**src/rtl/store_rmw_ctrl.sv**
```systemverilog
// Sub-word store controller: read-modify-write of a 32-bit memory word for byte/half
// stores, direct write for word stores. Optional macro STORE_MISALIGN_TRAP_EN traps misaligned stores.
module store_rmw_ctrl #(
    parameter int READ_LATENCY = 1
) (
    input  logic        clock,
    input  logic        reset_n,
    input  logic        req,
    output logic        ready,
    input  logic [31:0] addr,
    input  logic [31:0] data,
    input  logic [2:0]  funct3,
    output logic [31:0] mem_addr,
    output logic        mem_rd_en,
    input  logic [31:0] mem_rdata,
    output logic        mem_wr_en,
    output logic [31:0] mem_wdata,
    output logic        done,
    output logic        err
);

    typedef enum logic [2:0] {
        S_IDLE   = 3'd0,
        S_READ   = 3'd1,
        S_WAIT   = 3'd2,
        S_WRITE  = 3'd3,
        S_FINISH = 3'd4
    } state_t;

    localparam logic [2:0] F3_BYTE = 3'b000;
    localparam logic [2:0] F3_HALF = 3'b001;
    localparam logic [2:0] F3_WORD = 3'b010;
    localparam logic [1:0] WAIT_LOAD = 2'(READ_LATENCY - 1);

    state_t      state_q, state_d;
    logic [31:0] addr_q, addr_d;
    logic [31:0] data_q, data_d;
    logic [2:0]  funct3_q, funct3_d;
    logic [31:0] rdata_q, rdata_d;
    logic [1:0]  cnt_q, cnt_d;

    logic        misaligned;
    logic        bad_op;

    // Replace the addressed lane(s) of the old word; half stores select by addr[1] only.
    function automatic logic [31:0] merge_store(
        input logic [31:0] old_word,
        input logic [31:0] new_data,
        input logic [1:0]  lane,
        input logic [2:0]  size
    );
        logic [31:0] w;
        w = old_word;
        case (size)
            F3_BYTE: begin
                case (lane)
                    2'd0:    w[7:0]   = new_data[7:0];
                    2'd1:    w[15:8]  = new_data[7:0];
                    2'd2:    w[23:16] = new_data[7:0];
                    default: w[31:24] = new_data[7:0];
                endcase
            end
            F3_HALF: begin
                if (lane[1]) w[31:16] = new_data[15:0];
                else         w[15:0]  = new_data[15:0];
            end
            default: w = new_data;
        endcase
        return w;
    endfunction

    always_comb begin
`ifdef STORE_MISALIGN_TRAP_EN
        misaligned = ((funct3 == F3_HALF) && addr[0]) ||
                     ((funct3 == F3_WORD) && (addr[1:0] != 2'b00));
`else
        misaligned = 1'b0;
`endif
        bad_op = (funct3 > F3_WORD) || misaligned;
    end

    always_ff @(posedge clock or negedge reset_n) begin
        if (!reset_n) begin
            state_q  <= S_IDLE;
            addr_q   <= 32'd0;
            data_q   <= 32'd0;
            funct3_q <= 3'd0;
            rdata_q  <= 32'd0;
            cnt_q    <= 2'd0;
        end else begin
            state_q  <= state_d;
            addr_q   <= addr_d;
            data_q   <= data_d;
            funct3_q <= funct3_d;
            rdata_q  <= rdata_d;
            cnt_q    <= cnt_d;
        end
    end

    always_comb begin
        state_d  = state_q;
        addr_d   = addr_q;
        data_d   = data_q;
        funct3_d = funct3_q;
        rdata_d  = rdata_q;
        cnt_d    = cnt_q;
        case (state_q)
            S_IDLE: begin
                if (req) begin
                    addr_d   = addr;
                    data_d   = data;
                    funct3_d = funct3;
                    if (bad_op)                 state_d = S_FINISH;
                    else if (funct3 == F3_WORD) state_d = S_WRITE;
                    else                        state_d = S_READ;
                end
            end
            S_READ: begin
                state_d = S_WAIT;
                cnt_d   = WAIT_LOAD;
            end
            // Old word is sampled on the final WAIT edge, READ_LATENCY cycles after the strobe.
            S_WAIT: begin
                if (cnt_q == 2'd0) begin
                    rdata_d = mem_rdata;
                    state_d = S_WRITE;
                end else begin
                    cnt_d = cnt_q - 2'd1;
                end
            end
            S_WRITE:  state_d = S_IDLE;
            S_FINISH: state_d = S_IDLE;
            default:  state_d = S_IDLE;
        endcase
    end

    always_comb begin
        ready     = (state_q == S_IDLE);
        mem_addr  = (state_q == S_IDLE) ? 32'd0 : {addr_q[31:2], 2'b00};
        mem_rd_en = (state_q == S_READ);
        mem_wr_en = (state_q == S_WRITE);
        mem_wdata = (state_q == S_WRITE) ? merge_store(rdata_q, data_q, addr_q[1:0], funct3_q)
                                         : 32'd0;
        done      = (state_q == S_WRITE) || (state_q == S_FINISH);
        err       = (state_q == S_FINISH);
    end

endmodule

```
**config.mk**
```make
export PLATFORM = asap7
export DESIGN_NAME = store_rmw_ctrl
export DESIGN_NICKNAME = d
export VERILOG_FILES = /design/src/rtl/store_rmw_ctrl.sv
export SDC_FILE = /design/constraint.sdc
export NUM_CORES = 1
export LEC_CHECK = 0
export BUFFER_PORTS_ARGS = -buffer_cell BUFx4_ASAP7_75t_R
export CAP_MARGIN = 5
export CORE_UTILIZATION = 50
export CORNER = BC
export CTS_BUF_LIST = BUFx16f_ASAP7_75t_R
export DETAILED_ROUTE_END_ITERATION = 10
export GPL_TIMING_DRIVEN = 1
export PLACE_DENSITY = 0.8
export SKIP_CTS_REPAIR_TIMING = 1
export SYNTH_ARGS = -nofsm -noshare
export SYNTH_HDL_FRONTEND = slang
export SYNTH_SLANG_ARGS = --single-unit
```
**constraint.sdc**
```tcl
# times in ps, capacitances in fF
create_clock -name clock -period 205 [get_ports clock]
set_clock_uncertainty 20 [all_clocks]
set_input_delay 20.5 -clock clock [delete_from_list [all_inputs] [get_ports clock]]
set_output_delay 20.5 -clock clock [all_outputs]
set_load 1 [all_outputs]
```
**asap7_excerpts/config.mk**
```make
# Excerpt of asap7/config.mk
# A value set with ?= is a default, which the design's own settings replace.
export DONT_USE_CELLS          = *x1p*_ASAP7* *xp*_ASAP7*
export DONT_USE_CELLS          += SDF* ICG*
export MIN_ROUTING_LAYER       ?= M2
export MIN_CLK_ROUTING_LAYER   ?= M4
export MAX_ROUTING_LAYER       ?= M7
```
**asap7_excerpts/tech.lef**
```lef
# Excerpt of asap7/lef/asap7_tech_1x_201209.lef
LAYER M2
  TYPE ROUTING ;
  DIRECTION HORIZONTAL ;
  WIDTH 0.018 ;
  PITCH 0.045 0.036 ;
END M2
LAYER M3
  TYPE ROUTING ;
  DIRECTION VERTICAL ;
  PITCH 0.036 ;
  WIDTH 0.018 ;
END M3
LAYER M4
  TYPE ROUTING ;
  DIRECTION HORIZONTAL ;
  PITCH 0.048 ;
  WIDTH 0.024 ;
END M4
LAYER M5
  TYPE ROUTING ;
  DIRECTION VERTICAL ;
  PITCH 0.048 ;
  WIDTH 0.024 ;
END M5
LAYER M6
  TYPE ROUTING ;
  DIRECTION HORIZONTAL ;
  PITCH 0.064 ;
  WIDTH 0.032 ;
END M6
LAYER M7
  TYPE ROUTING ;
  DIRECTION VERTICAL ;
  PITCH 0.064 ;
  WIDTH 0.032 ;
  TYPE ROUTING ;
  DIRECTION VERTICAL ;
END M7
# Excerpt of asap7/lef/asap7sc7p5t_28_R_1x_220121a.lef
SITE asap7sc7p5t
  CLASS CORE ;
  SIZE 0.054 BY 0.270 ;
END asap7sc7p5t
```
**asap7_excerpts/setRC.tcl**
```tcl
# Excerpt of asap7/setRC.tcl
# Resistance in kohm and capacitance in fF, per um of wire. Final timing uses extracted values instead.
set_layer_rc -layer M2 -resistance 4.62311E-02 -capacitance 1.84542E-01
set_layer_rc -layer M3 -resistance 3.63251E-02 -capacitance 1.53955E-01
set_layer_rc -layer M4 -resistance 2.03083E-02 -capacitance 1.89434E-01
set_layer_rc -layer M5 -resistance 1.93005E-02 -capacitance 1.71593E-01
set_layer_rc -layer M6 -resistance 1.18619E-02 -capacitance 1.76146E-01
set_layer_rc -layer M7 -resistance 1.25311E-02 -capacitance 1.47030E-01
set_wire_rc -signal -resistance 3.23151E-02 -capacitance 1.73323E-01
set_wire_rc -clock -resistance 5.13971E-02 -capacitance 1.44549E-01
```
**asap7_excerpts/cells.lib**
```liberty
/* Excerpt of the cell library that the flow read, with its values unchanged. Cells: for some kinds
   of gate, the type with the most instances after synthesis (run 1). Some cells of the worst setup
   path after synthesis (run 1) are included. Delay tables are given for some arcs of that path, cut
   to the rows and columns near its slews and loads. Units and nominal conditions, the same in each
   file, are given once. Other cells, attributes and tables are omitted. */
/* asap7/lib/NLDM/asap7sc7p5t_AO_RVT_FF_nldm_211120.lib.gz */
library (asap7sc7p5t_AO_RVT_FF_nldm_211120) {
  delay_model : table_lookup;
  capacitive_load_unit (1,ff);
  leakage_power_unit : "1pW";
  time_unit : "1ps";
  voltage_unit : "1V";
  input_threshold_pct_fall : 50;
  input_threshold_pct_rise : 50;
  nom_temperature : 0;
  nom_voltage : 0.77;
  output_threshold_pct_fall : 50;
  output_threshold_pct_rise : 50;
  slew_lower_threshold_pct_fall : 10;
  slew_lower_threshold_pct_rise : 10;
  slew_upper_threshold_pct_fall : 90;
  slew_upper_threshold_pct_rise : 90;
  operating_conditions (PVT_0P77V_0C) {
    process : 1;
    temperature : 0;
    voltage : 0.77;
  }
  lu_table_template (delay_template_7x7_x1) {
    variable_1 : input_net_transition;
    variable_2 : total_output_net_capacitance;
  }
  cell (AO21x1_ASAP7_75t_R) {
    area : 0.08748;
    leakage_power () {
      value : 82.0151;
    }
    pin (Y) {
      direction : output;
      function : "(A1 * A2) + (B)";
    }
    pin (A1) {
      direction : input;
      capacitance : 0.620008;
      rise_capacitance : 0.620008;
      fall_capacitance : 0.611597;
    }
    pin (A2) {
      direction : input;
      capacitance : 0.634173;
      rise_capacitance : 0.634173;
      fall_capacitance : 0.634001;
    }
    pin (B) {
      direction : input;
      capacitance : 0.634463;
      rise_capacitance : 0.626818;
      fall_capacitance : 0.634463;
    }
  }
  cell (AOI211x1_ASAP7_75t_R) {
    area : 0.17496;
    pin (Y) {
      direction : output;
      function : "(!A1 * !B * !C) + (!A2 * !B * !C)";
      timing () {
        related_pin : "A2";
        timing_sense : negative_unate;
        timing_type : combinational;
        cell_fall (delay_template_7x7_x1) {
          index_1 ("20, 40, 80, 160");
          index_2 ("0.72, 1.44, 2.88");
          values ( \
            "15.9487, 18.989, 24.9554", \
            "20.3911, 24.2984, 31.0471", \
            "26.3775, 31.3689, 39.9187", \
            "34.8888, 41.1086, 52.2104" \
          );
        }
      }
    }
    pin (A1) {
      direction : input;
      capacitance : 0.91577;
      rise_capacitance : 0.9071;
      fall_capacitance : 0.91577;
    }
    pin (A2) {
      direction : input;
      capacitance : 0.997;
      rise_capacitance : 0.981187;
      fall_capacitance : 0.997;
    }
    pin (B) {
      direction : input;
      capacitance : 0.975073;
      rise_capacitance : 0.958762;
      fall_capacitance : 0.975073;
    }
    pin (C) {
      direction : input;
      capacitance : 1.05968;
      rise_capacitance : 1.05968;
      fall_capacitance : 1.05803;
    }
  }
}
/* asap7/lib/NLDM/asap7sc7p5t_INVBUF_RVT_FF_nldm_220122.lib.gz */
library (asap7sc7p5t_INVBUF_RVT_FF_nldm_211120) {
  lu_table_template (delay_template_7x7_x1) {
    variable_1 : input_net_transition;
    variable_2 : total_output_net_capacitance;
  }
  cell (BUFx4f_ASAP7_75t_R) {
    area : 0.11664;
    pin (Y) {
      direction : output;
      function : "A";
      timing () {
        related_pin : "A";
        timing_sense : positive_unate;
        timing_type : combinational;
        cell_rise (delay_template_7x7_x1) {
          index_1 ("10, 20");
          index_2 ("5.76, 11.52");
          values ( \
            "16.171, 20.2855", \
            "18.815, 22.9114" \
          );
        }
      }
    }
    pin (A) {
      direction : input;
      capacitance : 1.08995;
      rise_capacitance : 1.08995;
      fall_capacitance : 1.08939;
    }
  }
  cell (INVx2_ASAP7_75t_R) {
    area : 0.05832;
    pin (Y) {
      direction : output;
      function : "!A";
      timing () {
        related_pin : "A";
        timing_sense : negative_unate;
        timing_type : combinational;
        cell_fall (delay_template_7x7_x1) {
          index_1 ("10, 20, 40");
          index_2 ("2.88, 5.76, 11.52, 23.04");
          values ( \
            "7.70026, 11.1566, 17.8942, 31.1912", \
            "9.84565, 14.151, 21.0103, 34.3626", \
            "12.6278, 18.3764, 26.9845, 40.8532" \
          );
        }
      }
    }
    pin (A) {
      direction : input;
      capacitance : 1.32045;
      rise_capacitance : 1.31949;
      fall_capacitance : 1.32045;
    }
  }
}
/* asap7/lib/NLDM/asap7sc7p5t_OA_RVT_FF_nldm_211120.lib.gz */
library (asap7sc7p5t_OA_RVT_FF_nldm_211120) {
  lu_table_template (delay_template_7x7_x1) {
    variable_1 : input_net_transition;
    variable_2 : total_output_net_capacitance;
  }
  cell (OA211x2_ASAP7_75t_R) {
    area : 0.11664;
    leakage_power () {
      value : 109.87;
    }
    pin (Y) {
      direction : output;
      function : "(A1 * B * C) + (A2 * B * C)";
    }
    pin (A1) {
      direction : input;
      capacitance : 0.541166;
      rise_capacitance : 0.536639;
      fall_capacitance : 0.541166;
    }
    pin (A2) {
      direction : input;
      capacitance : 0.570419;
      rise_capacitance : 0.570067;
      fall_capacitance : 0.570419;
    }
    pin (B) {
      direction : input;
      capacitance : 0.437017;
      rise_capacitance : 0.437017;
      fall_capacitance : 0.430291;
    }
    pin (C) {
      direction : input;
      capacitance : 0.447261;
      rise_capacitance : 0.447261;
      fall_capacitance : 0.439142;
    }
  }
  cell (OA21x2_ASAP7_75t_R) {
    area : 0.10206;
    pin (Y) {
      direction : output;
      function : "(A1 * B) + (A2 * B)";
      timing () {
        related_pin : "A1";
        timing_sense : positive_unate;
        timing_type : combinational;
        cell_fall (delay_template_7x7_x1) {
          index_1 ("20, 40, 80");
          index_2 ("1.44, 2.88");
          values ( \
            "20.2547, 22.7275", \
            "23.7309, 26.284", \
            "29.0106, 31.7012" \
          );
        }
      }
    }
    pin (A1) {
      direction : input;
      capacitance : 0.618357;
      rise_capacitance : 0.61012;
      fall_capacitance : 0.618357;
    }
    pin (A2) {
      direction : input;
      capacitance : 0.64849;
      rise_capacitance : 0.64849;
      fall_capacitance : 0.648421;
    }
    pin (B) {
      direction : input;
      capacitance : 0.636321;
      rise_capacitance : 0.636321;
      fall_capacitance : 0.629252;
    }
  }
}
/* asap7/lib/NLDM/asap7sc7p5t_SIMPLE_RVT_FF_nldm_211120.lib.gz */
library (asap7sc7p5t_SIMPLE_RVT_FF_nldm_250407) {
  lu_table_template (delay_template_7x7) {
    variable_1 : input_net_transition;
    variable_2 : total_output_net_capacitance;
  }
  cell (NAND2x1_ASAP7_75t_R) {
    area : 0.08748;
    pin (Y) {
      direction : output;
      function : "(!A) + (!B)";
      timing () {
        related_pin : "A";
        timing_sense : negative_unate;
        timing_type : combinational;
        cell_rise (delay_template_7x7) {
          index_1 ("20, 40");
          index_2 ("2.88, 5.76, 11.52, 23.04");
          values ( \
            "18.764, 26.4519, 41.6977, 72.0438", \
            "24.8797, 33.49, 48.736, 79.0879" \
          );
        }
      }
    }
    pin (A) {
      direction : input;
      capacitance : 1.07898;
      rise_capacitance : 1.07898;
      fall_capacitance : 1.04531;
    }
    pin (B) {
      direction : input;
      capacitance : 1.08055;
      rise_capacitance : 1.07894;
      fall_capacitance : 1.08055;
    }
  }
  cell (NOR2x1_ASAP7_75t_R) {
    area : 0.08748;
    cell_leakage_power : 45.8729;
    leakage_power () {
      value : 45.8729;
    }
    pin (Y) {
      direction : output;
      function : "(!A * !B)";
    }
    pin (A) {
      direction : input;
      capacitance : 1.08944;
      rise_capacitance : 1.05275;
      fall_capacitance : 1.08944;
    }
    pin (B) {
      direction : input;
      capacitance : 1.10419;
      rise_capacitance : 1.10419;
      fall_capacitance : 1.10223;
    }
  }
}
/* asap7/lib/NLDM/asap7sc7p5t_SEQ_RVT_FF_nldm_220123.lib */
library (asap7sc7p5t_SEQ_RVT_FF_nldm_220123) {
  lu_table_template (delay_template_7x7) {
    variable_1 : input_net_transition;
    variable_2 : total_output_net_capacitance;
  }
  cell (DFFASRHQNx1_ASAP7_75t_R) {
    area : 0.37908;
    leakage_power () {
      value : 190.671;
    }
    pin (QN) {
      direction : output;
      function : "IQN";
      timing () {
        related_pin : "CLK";
        timing_sense : non_unate;
        timing_type : rising_edge;
        cell_rise (delay_template_7x7) {
          index_1 ("5, 10");
          index_2 ("0.72, 1.44, 2.88");
          values ( \
            "36.9439, 40.4758, 46.3054", \
            "38.459, 42.001, 47.8334" \
          );
        }
      }
    }
    pin (CLK) {
      direction : input;
      capacitance : 0.503152;
      rise_capacitance : 0.503152;
      fall_capacitance : 0.502958;
    }
    pin (D) {
      direction : input;
      capacitance : 0.623429;
      rise_capacitance : 0.623429;
      fall_capacitance : 0.620511;
    }
    pin (RESETN) {
      direction : input;
      capacitance : 0.802909;
      rise_capacitance : 0.802909;
      fall_capacitance : 0.800303;
    }
    pin (SETN) {
      direction : input;
      capacitance : 1.16446;
      rise_capacitance : 1.16211;
      fall_capacitance : 1.16446;
    }
    ff (IQN,IQNN) {
      clear : "!SETN";
      clocked_on : "CLK";
      next_state : "!D";
      preset : "!RESETN";
    }
  }
}
```
# Use of the excerpt's cells after synthesis (run 1)
[synth_cells_by_type]
columns = ["cell_type", "count", "area_um2"]
rows = [
  ["NOR2x1", 131, 11.460],
  ["DFFASRHQNx1", 104, 39.424],
  ["AO21x1", 68, 5.949],
  ["OA211x2", 41, 4.782],
  ["NAND2x1", 14, 1.225],
  ["OA21x2", 11, 1.123],
  ["AOI211x1", 7, 1.225],
  ["BUFx4f", 3, 0.350],
  ["INVx2", 2, 0.117],
  ["other types (18)", 245, 23.824],
  ["all cells", 626, 89.477],
]

# Cell delays on the worst setup path before layout (run 1)
# Ideal clock, no wire load.
[synth_launch]
path_type = "flip-flop to output port"
launch_clock_arrival_ps = 0.0
[synth_path_arcs]
columns = ["cell_type", "arc", "edges", "in_slew_ps", "fanout", "load_cap_fF", "cell_delay_ps", "t_out_ps"]
rows = [
  ["DFFASRHQNx1", "CLK->QN", "rise->rise", 0.0, 2, 1.65, 39.8, 39.8],
  ["BUFx4f", "A->Y", "rise->rise", 19.8, 10, 11.18, 22.6, 62.4],
  ["BUFx3", "A->Y", "rise->rise", 19.9, 10, 7.62, 22.1, 84.5],
  ["INVx2", "A->Y", "rise->fall", 18.5, 10, 6.84, 15.0, 99.5],
  ["NAND2x1", "A->Y", "fall->rise", 20.1, 7, 6.87, 29.4, 128.9],
  ["AOI211x1", "A2->Y", "rise->fall", 46.8, 1, 0.62, 20.8, 149.7],
  ["OA21x2", "A1->Y", "fall->fall", 23.6, 1, 1.00, 20.1, 169.9],
]
[synth_capture]
arrival_ps = 169.9
required_ps = 164.5
slack_ps = -5.4

==> results of run 1 <==
-- cells by family after synthesis --
kind of cell	after synthesis
compound gates	222
buf+inv	88
flops	104
other cells	2
simple gates	210
-- synthesized netlist by cell type (all sizes together) --
cell type	instances	area share [%]
OR3	21	2.1
AOI211	7	1.4
OA211	41	5.3
AND5	1	0.13
OR2	10	0.98
NAND2	14	1.4
DFFASRHQN	104	44
OA21	11	1.3
AO21	128	13
AND2	2	0.26
TIEHI	1	0.049
BUF	55	7.1
AOI21	18	2.3
OAI22	8	1.3
INV	33	1.6
AND3	21	2.1
NOR2	131	13
TIELO	1	0.049
OAI21	9	1.2
OR4	10	1.1
-- through the flow --
| stage | cells | worst slack, ps |
|---|---|---|
| after floorplan | 730 | 2.83 |
| after global placement | 1003 | -18.9 |
| after detailed placement | 1003 | -23.0 |
| after CTS | 1019 | -67.2 |
| after global routing | 1239 | -66.5 |
| final | 1239 | -59.9 |
-- worst reg2reg max path: cells and delay by family, from the launching register on --
family	cells	stage delay, ps
AOI/OAI and AO/OA	1	14
DFF	1	46
buffers and inverters	3	62
and+or+nand+nor	3	64
-- registers in the layout, indices dropped and copies added (netlist names) --
| register | flops |
|---|---|
| addr_q | 32 |
| cnt_q | 2 |
| data_q | 32 |
| funct3_q | 3 |
| rdata_q | 32 |
| state_q | 3 |
-- area by class of cell --
cell class                      instances  area [µm²]
Tap cell                               98        2.86
Tie cell                              106        4.64
Sequential cell                       104        39.4
Timing Repair Buffer                  450        43.9
Clock inverter                          7       0.758
Multi-Input combinational cell        432        44.4
Clock buffer                            9        2.89
Fill cell                             684        36.1
Inverter                               33        1.55
-- report_power, final --
| group | internal (W) | switching (W) |
|---|---|---|
| sequential | 0.00130 | 0.000417 |
| combinational | 0.00225 | 0.00177 |
| clock | 0.000416 | 0.000322 |
| total | 0.00397 | 0.00251 |
-- per-layer routing --
layer	global-route usage (%)	part of all wire [%]
M5	3.37	4.0
M7	0	0
M3	22.1	52
M6	0	0
M2	24.4	31
M4	4.98	12
-- path summary, 6_finish.rpt --
check / cells after the start / to / from / slack [ps]
setup / recovery: 6 / mem_wdata[28] / addr_q[0]$_DFFE_PN0P_ / -60
hold / removal: 4 / rdata_q[10]$_DFFE_PN0P_ / mem_rdata[10] / 0.2
setup reg to reg: 7 / data_q[22]$_DFFE_PN0P_ / state_q[2]$_DFFE_PN0P_ / -16
hold reg to reg: 1 / cnt_q[1]$_DFFE_PN0P_ / cnt_q[1]$_DFFE_PN0P_ / 24
max in group asynchronous: 4 / rdata_q[21]$_DFFE_PN0P_ / reset_n / 103
min in group asynchronous: 4 / addr_q[5]$_DFFE_PN0P_ / reset_n / 2
==> results.sh, run 1 <==
export IMPL_cts_tree="built"
export IMPL_final_net_count=1238
export IMPL_finalPower_w=0.00648
export IMPL_final_common_cell="BUFx2"
export IMPL_rsz0062_at_grt="yes"
export IMPL_worstHoldPathType="primary input to flip-flop"
export IMPL_worstPathMaxFanout=8
export IMPL_synth_fa_ha_area_share_pct=0
export IMPL_leakage_nw=78.7
export IMPL_cp_top_family="compound AO/OA/AOI/OAI gates"
export IMPL_numCtsBuffers=9
export IMPL_cpMaxStageDelayCell="DFFASRHQNx1"
export IMPL_post_route_cells_drive_above_1_share_pct=55.1
export IMPL_relSlewSlack_pct=56.6
export IMPL_finalCriticalPeriod_ps=265
export IMPL_cts_sinks=104
export IMPL_vias_per_cell=6.66
export IMPL_grt_pass1_vias=6610
export IMPL_grt_use_total_pct=11.2
export IMPL_postPlaceCellArea_um2=115
export IMPL_m2Wirelength_um=816
export IMPL_synth_compound_area_share_pct=26.3
export IMPL_start_util_pct=50.7
export IMPL_die_h_um=15.4
export IMPL_path_cells="BUFx6f, OAI21x1, OA211x2, OR3x1, OA211x2, BUFx4"
export IMPL_dr_pass1_iters=4
export IMPL_drv_slew=0
export IMPL_routedWlPerCell_um=2.10
export IMPL_m4_length_um=316
export IMPL_status="complete, but fails checks"
export IMPL_ctsHtreeMaxLevel=3
export IMPL_gp_congestion=0.606
export IMPL_drt_iter0_markers=230
export IMPL_violations="negative setup slack"
export IMPL_wl_um=2600
export IMPL_start_kind="flip-flop"
export IMPL_setup_ws_ps=-59.9
export IMPL_stdcell_area_um2=140
export IMPL_syn_area_um2=89.5
export IMPL_path_class="flip-flop to output pin"
export IMPL_row_count=49
export IMPL_power_density_nw_per_um2=46200
export IMPL_crit_buf_inv=2
export IMPL_overflow=0
export IMPL_port_buffers=168
export IMPL_synth_cells=626
export IMPL_core_area_um2=176
export IMPL_drc=0
export IMPL_final_setup_tns_ps=-2776
export IMPL_die_area_um2=236
export IMPL_areaGrowthSynthToFinish_pct=56.9
export IMPL_synth_avg_cell_area_um2=0.143
export IMPL_clock_path_buffers=2
export IMPL_wl_m3_um=1360
export IMPL_die_w_um=15.4
export IMPL_synth_comb_area_leader="compound AO/OA/AOI/OAI gates"
export IMPL_arrival_ps=224
export IMPL_path_clk_slew_ps=11
export IMPL_layout_common_cells="BUFx2, BUFx4, DFFASRHQNx1, TIEHIx1, NOR2x1"
export IMPL_ys_types=27
export IMPL_postRouteAntennaNets=0
export IMPL_worst_path_most_repeated_cell="OA211x2"
export IMPL_required_ps=165
export IMPL_dpl_hpwl_um=1650
export IMPL_grt_max_degree=43
export IMPL_fin_util_pct=79.5
export IMPL_synth_seq_cells=104
export IMPL_worstMarginPinSlew_ps=139
export IMPL_yosys_warnings=1
export IMPL_fmax_ghz=3.78
export IMPL_cts_root_buf="BUFx16f"
export IMPL_setup_violations=130
export IMPL_clock_latency_ps=40
export IMPL_maxCapViolations=0
export IMPL_io_pins=171
export IMPL_finalHoldViolCount=0
export IMPL_max_stage_delay_ps=56
export IMPL_vdd_drop_max_mv=15.0
export IMPL_synth_simple_area_share_pct=20.8
export IMPL_hold_ws_ps=0.194
export IMPL_seq_area_frac_synth_pct=44.1
export IMPL_grt_pass1_wl_um=3330
export IMPL_fin_crit_sh_pct=129
export IMPL_cp_end_kind="output pin"
export IMPL_dr_total_vias=8248
export IMPL_antenna_cells=0
export IMPL_synthXorXnorAreaFrac_pct=0
Note: power is estimated with default switching activity, not from simulation.
==> run 2, diff against run 1 <==
--- a/config.mk
+++ b/config.mk
@@ -5,9 +5,10 @@
 export SDC_FILE = /design/constraint.sdc
 export NUM_CORES = 1
 export LEC_CHECK = 0
+export ABC_AREA = 1
 export BUFFER_PORTS_ARGS = -buffer_cell BUFx4_ASAP7_75t_R
 export CAP_MARGIN = 5
-export CORE_UTILIZATION = 50
+export CORE_UTILIZATION = 51
 export CORNER = BC
 export CTS_BUF_LIST = BUFx16f_ASAP7_75t_R
 export DETAILED_ROUTE_END_ITERATION = 10
==> constraint.sdc (replaced) <==
# times in ps, capacitances in fF
create_clock -name clock -period 205 [get_ports clock]
set_clock_uncertainty 20 [all_clocks]
set_input_delay 41 -clock clock [delete_from_list [all_inputs] [get_ports clock]]
set_output_delay 41 -clock clock [all_outputs]
set_load 1 [all_outputs]
==> results.sh, run 2 <==
export IMPL_maxCapViolations=0
export IMPL_ys_types=23
export IMPL_synth_fa_ha_area_share_pct=0
export IMPL_routedWlPerCell_um=2.13
export IMPL_antenna_cells=0
export IMPL_finalCriticalPeriod_ps=263
export IMPL_drv_slew=0
export IMPL_worstRegToRegCells=11
export IMPL_m4_length_um=364
export IMPL_synth_top_cell_by_area="DFFASRHQNx1"
export IMPL_wl_m3_um=1620
export IMPL_m2Wirelength_um=937
export IMPL_vias_per_cell=6.57
export IMPL_whs_path_depth=3
export IMPL_yosys_warnings=1
export IMPL_die_h_um=16.7
export IMPL_final_setup_tns_ps=-4821
export IMPL_io_pins=171
export IMPL_setup_violations=168
export IMPL_port_buffers=168
export IMPL_synthTopCellsByArea="DFFASRHQNx1, NAND2x1, AOI21x1"
export IMPL_drc=0
export IMPL_numCtsBuffers=9
export IMPL_fin_util_pct=74.8
export IMPL_gp_congestion=0.588
export IMPL_dpl_hpwl_um=2040
export IMPL_status="complete, but fails checks"
export IMPL_syn_area_um2=110
export IMPL_grt_pass1_wl_um=4010
export IMPL_synth_cells=887
export IMPL_fmax_ghz=3.80
export IMPL_rsz0062_at_grt="yes"
export IMPL_areaGrowthSynthToFinish_pct=44.7
export IMPL_top_regs="addr_q: 32 flops, data_q: 32 flops, rdata_q: 32 flops"
export IMPL_grt_max_degree=40
export IMPL_clock_latency_ps=40
export IMPL_vdd_drop_max_mv=17.6
export IMPL_synth_simple_area_share_pct=28.7
export IMPL_synth_compound_area_share_pct=25.8
export IMPL_seq_area_frac_synth_pct=35.7
export IMPL_fin_cells=1406
export IMPL_synthFlopType="DFFASRHQNx1"
export IMPL_power_density_nw_per_um2=44900
export IMPL_dr_pass1_iters=3
export IMPL_grt_use_total_pct=11.2
export IMPL_ctsHtreeMaxLevel=3
export IMPL_cts_tree="built"
export IMPL_post_route_cells_drive_above_1_share_pct=34.7
export IMPL_synth_seq_cells=104
export IMPL_final_common_cell="NAND2x1"
export IMPL_setup_ws_ps=-58.0
export IMPL_seqCellArea_um2=39.4
export IMPL_violations="negative setup slack"
export IMPL_synth_top_area_share_pct=35.7
export IMPL_synth_avg_cell_area_um2=0.124
export IMPL_synthXorXnorAreaFrac_pct=0
export IMPL_path_clk_slew_ps=11
export IMPL_core_area_um2=213
export IMPL_clock_path_buffers=2
export IMPL_worstMarginPinSlew_ps=111
export IMPL_leakage_nw=91.0
export IMPL_relSlewSlack_pct=65.2
export IMPL_place_inst=1274
export IMPL_wl_um=3000
export IMPL_finalHoldViolCount=0
export IMPL_drt_iter0_markers=154
export IMPL_layout_common_cells="NAND2x1, BUFx4, AOI21x1"
export IMPL_cts_root_buf="BUFx16f"
export IMPL_required_ps=144
export IMPL_row_count=54
export IMPL_cts_sinks=104
export IMPL_die_w_um=16.7
export IMPL_start_util_pct=51.7
export IMPL_start_kind="flip-flop"
export IMPL_synth_comb_area_leader="simple AND/OR/NAND/NOR gates"
export IMPL_worstHoldPathType="primary input to flip-flop"
export IMPL_cp_end_kind="output pin"
export IMPL_overflow=0
export IMPL_postRouteAntennaNets=0
export IMPL_worstPathMaxFanout=13
export IMPL_async_flop_share_pct=100
export IMPL_die_area_um2=279
export IMPL_final_net_count=1395
export IMPL_arrival_ps=202
export IMPL_multi_input_area_um2=63.8
export IMPL_dr_total_vias=9244
export IMPL_path_class="flip-flop to output pin"
export IMPL_grt_pass1_vias=7968
export IMPL_synthTopCellsByCount="NAND2x1, AOI21x1, INVx1, DFFASRHQNx1, OAI21x1"
export IMPL_fin_crit_sh_pct=128
export IMPL_nFillCells=972
export IMPL_synth_most_common_cell="NAND2x1"
## run 2: changes by cell type in the layout (fill, tap and decap cells not counted), moves of 38 or more
cell and delta:
NAND2x1 +201, BUFx2 -125, AOI21x1 +105, INVx1 +78, OAI21x1 +75, NOR2x1 -69
AO21x2 -61, OA211x2 -41, NAND2x2 +38
## run 2: metal layers
layer | up-vias | global-route usage [%] | share of wire [%]
M7 | - | 0.142 | 0
M5 | 0 | 3.08 | 2.7
M6 | 0 | 0 | 0
M4 | 89 | 4.72 | 12
M1 | 3468 | - | -
M2 | 5007 | 24.5 | 31
M3 | 680 | 22.5 | 54
## run 2: critical path: stages, from the launching register on
cell	delay, ps
DFFASRHQNx1	50
BUFx6f	23
BUFx6f	23
NAND2x1	14
NAND2x1	9
AOI21x1	11
AOI21x1	8
BUFx4	19
## run 2: final cells by class
cell class / instances / area share, %
clock buffer: 9 / 1.81
clock inverter: 7 / 0.685
inverter: 114 / 3.21
multi-input combinational: 593 / 39.9
sequential: 104 / 24.7
tap: 108 / 1.97
tie: 106 / 2.90
timing repair buffer: 365 / 24.8
## run 2: power by group
part	internal, W	leakage (nW)	switching [W]
Clock	0.000423	3.44	0.000344
Combinational	0.00209	75.7	0.00270
Sequential	0.00129	11.9	0.000329
Total	0.00381	91.0	0.00337
## run 2: metrics by stage
stage	hold slack [ps]	cell area (µm²)	power, W	worst slack [ps]
6_report	0.987	160	0.00718	-58.0
5_1_grt	0.0993	160	0.00739	-62.9
4_1_cts	-11.8	143	0.00633	-60.4
3_5_place_dp	21.7	139	0.00556	-13.3
3_3_place_gp	20.9	139	0.00552	-11.8
2_1_floorplan	4.10	116	0.00462	-3.09
## run 2: final timing paths
check                                  startpoint  slack (ps)                      to
max                         addr_q[1]$_DFFE_PN0P_         -58           mem_wdata[27]
min                                      data[18]           1  data_q[18]$_DFFE_PN0P_
max reg2reg                state_q[1]$_DFFE_PN0P_         -26  addr_q[15]$_DFFE_PN0P_
min reg2reg                  cnt_q[1]$_DFFE_PN0P_          22    cnt_q[1]$_DFFE_PN0P_
max in group asynchronous                 reset_n          89  state_q[0]$_DFFE_PN0P_
min in group asynchronous                 reset_n          10  data_q[22]$_DFFE_PN0P_
## run 2: logic make-up after synthesis
kind of cell,after synthesis
simple gates,337
flops,104
compound gates,256
other cells,2
buf+inv,188
==> run 3, diff against run 2 <==
--- a/config.mk
+++ b/config.mk
@@ -6,7 +6,7 @@
 export NUM_CORES = 1
 export LEC_CHECK = 0
 export ABC_AREA = 1
-export BUFFER_PORTS_ARGS = -buffer_cell BUFx4_ASAP7_75t_R
+export BUFFER_PORTS_ARGS = -buffer_cell BUFx2_ASAP7_75t_R
 export CAP_MARGIN = 5
 export CORE_UTILIZATION = 51
 export CORNER = BC
@@ -14,6 +14,7 @@
 export DETAILED_ROUTE_END_ITERATION = 10
 export GPL_TIMING_DRIVEN = 1
 export PLACE_DENSITY = 0.8
+export RECOVER_POWER = 100
 export SKIP_CTS_REPAIR_TIMING = 1
 export SYNTH_ARGS = -nofsm -noshare
 export SYNTH_HDL_FRONTEND = slang
==> results.sh, run 3 (synthesis results as in run 2) <==
export IMPL_status="complete, but fails checks"
export IMPL_violations="negative setup slack"
export IMPL_relSlewSlack_pct=70.4
export IMPL_clockPowerShare_pct=10.8
export IMPL_arrival_ps=199
export IMPL_port_buffers=168
export IMPL_worstRegToRegCells=12
export IMPL_routedWlPerCell_um=2.07
export IMPL_post_place_ws_ps=-6.22
export IMPL_fin_cells=1451
export IMPL_required_ps=144
export IMPL_cts_sinks=104
export IMPL_antenna_cells=0
export IMPL_worstPathMaxFanout=14
export IMPL_row_count=54
export IMPL_switching_share_pct=47.2
export IMPL_vdd_drop_max_mv=19.2
export IMPL_dr_total_vias=9476
export IMPL_drv_slew=0
export IMPL_start_util_pct=51.7
export IMPL_overflow=0
export IMPL_r2r_end="addr_q[10]$_DFFE_PN0P_"
export IMPL_numCtsBuffers=9
export IMPL_layout_common_cells="BUFx2, NAND2x1, AOI21x1"
export IMPL_cpMaxStageDelayCell="DFFASRHQNx1"
export IMPL_dpl_hpwl_um=2020
export IMPL_power_frac_comb_pct=67.1
export IMPL_max_stage_delay_ps=52
export IMPL_cp_end_kind="output pin"
export IMPL_drt_iter0_markers=133
export IMPL_reg2reg_from="state_q[0]$_DFFE_PN0P_"
export IMPL_die_h_um=16.7
export IMPL_worstHoldPathType="primary input to asynchronous set/reset pin"
export IMPL_grt_pass1_vias=7914
export IMPL_final_net_count=1440
export IMPL_grt_max_degree=50
export IMPL_cp_top_family="buffers and inverters"
export IMPL_drc=0
export IMPL_postRouteAntennaNets=0
export IMPL_grt_pass1_wl_um=4000
export IMPL_power_internal_w=0.00383
export IMPL_nFillCells=955
export IMPL_gp_congestion=0.595
export IMPL_core_area_um2=213
export IMPL_dr_pass1_iters=4
export IMPL_clock_latency_ps=39
export IMPL_maxCapViolations=0
export IMPL_path_class="flip-flop to output pin"
export IMPL_areaGrowthSynthToFinish_pct=44.7
export IMPL_ff2ff_setup_slack_ps=-39
export IMPL_leakage_nw=91.1
export IMPL_cts_tree="built"
export IMPL_fin_util_pct=74.9
export IMPL_wl_um=3010
export IMPL_place_inst=1276
export IMPL_pwr_share_seq_pct=22.2
export IMPL_cts_root_buf="BUFx16f"
export IMPL_die_w_um=16.7
export IMPL_finalCriticalPeriod_ps=260
export IMPL_worstMarginPinSlew_ps=94.7
export IMPL_crit_buf_inv=3
export IMPL_post_route_cells_drive_above_1_share_pct=37.5
export IMPL_rsz0062_at_grt="yes"
export IMPL_path_clk_slew_ps=12
export IMPL_setup_ws_ps=-55.3
export IMPL_path_cells="BUFx3, BUFx12f, NAND2x1, NAND2x1, AOI21x1, AOI21x1, BUFx2"
export IMPL_clock_path_buffers=2
export IMPL_top_regs="addr_q: 32 flops, data_q: 32 flops, rdata_q: 32 flops"
export IMPL_grt_use_total_pct=11.2
export IMPL_fmax_ghz=3.84
export IMPL_final_common_cell="BUFx2"
export IMPL_setup_violations=168
export IMPL_power_density_nw_per_um2=45500
export IMPL_vias_per_cell=6.53
export IMPL_die_area_um2=279
export IMPL_ctsHtreeMaxLevel=3
export IMPL_io_pins=171
export IMPL_start_kind="flip-flop"
export IMPL_fin_crit_sh_pct=127
export IMPL_finalHoldViolCount=0
export IMPL_power_switching_w=0.00343
[run 3: changes by cell type in the layout (fill, tap and decap cells not counted), moves of 2 or more]
cell     previous run  this run
NOR2x1             32        36
NAND2x1           212       200
NAND2x2            41        54
NOR2x2             20        17
BUFx4f             13         2
BUFx6f             66        64
BUFx2              82       241
BUFx3              49        83
BUFx4             140         3
[run 3: final cells by class]
| class | count | area (µm²) | share of cell area [%] |
|---|---|---|---|
| Multi-Input combinational cell | 595 | 64.5 | 40.4 |
| Sequential cell | 104 | 39.4 | 24.7 |
| Timing Repair Buffer | 408 | 38.6 | 24.2 |
| Inverter | 114 | 5.12 | 3.20 |
| Tie cell | 106 | 4.64 | 2.90 |
| Tap cell | 108 | 3.15 | 1.97 |
| Clock buffer | 9 | 2.89 | 1.81 |
| Clock inverter | 7 | 1.36 | 0.849 |
[run 3: stage by stage]
step | TNS [ps] | hold WS [ps] | power, W | area, µm²
finish | -5575 | 1.96 | 0.00726 | 160
global route | -6414 | 2.82 | 0.00747 | 160
CTS | -3020 | -9.92 | 0.00621 | 138
detailed placement | -179 | 22.4 | 0.00542 | 134
global placement | -90.3 | 20.6 | 0.00539 | 134
floorplan | -135 | 4.10 | 0.00462 | 116
[run 3: worst register-to-register path: stages (launching register included)]
cell	delay, ps
DFFASRHQNx1	42
BUFx2	20
NAND2x2	14
BUFx6f	16
NOR2x2	13
BUFx6f	16
BUFx6f	13
NAND2x2	15
INVx3	15
BUFx6f	16
BUFx12f	14
NAND2x1	19
NAND2x1	7
[run 3: routing by layer]
metal	wire length, µm	up-vias	share of wire, %	track usage [%]
M1	-	3560	-	-
M2	963	5126	32	24.5
M3	1630	707	54	23.3
M4	348	83	12	4.22
M5	66	0	2.2	2.34
M6	0	0	0	0
M7	0	-	0	0
[run 3: power by group through the flow]
stage          Sequential, W  Combinational [W]  Clock (W)
3_5_place_dp         0.00159            0.00383          0
6_report             0.00161            0.00487   0.000782
4_1_cts              0.00159            0.00384   0.000781
2_1_floorplan        0.00154            0.00308          0
3_3_place_gp         0.00159            0.00379          0
5_1_grt              0.00163            0.00504   0.000806
[run 3: how the worst max path moves through the flow]
stage,startpoint,to,slack [ps],cells after the start
floorplan,state_q[2]$_DFFE_PN0P_,rdata_q[10]$_DFFE_PN0P_,-3,6
global placement,addr_q[1]$_DFFE_PN0P_,mem_wdata[31],-6,7
detailed placement,addr_q[1]$_DFFE_PN0P_,mem_wdata[31],-6,7
CTS,addr_q[1]$_DFFE_PN0P_,mem_wdata[31],-51,7
global route,addr_q[1]$_DFFE_PN0P_,mem_wdata[20],-61,7
finish,addr_q[1]$_DFFE_PN0P_,mem_wdata[24],-55,7
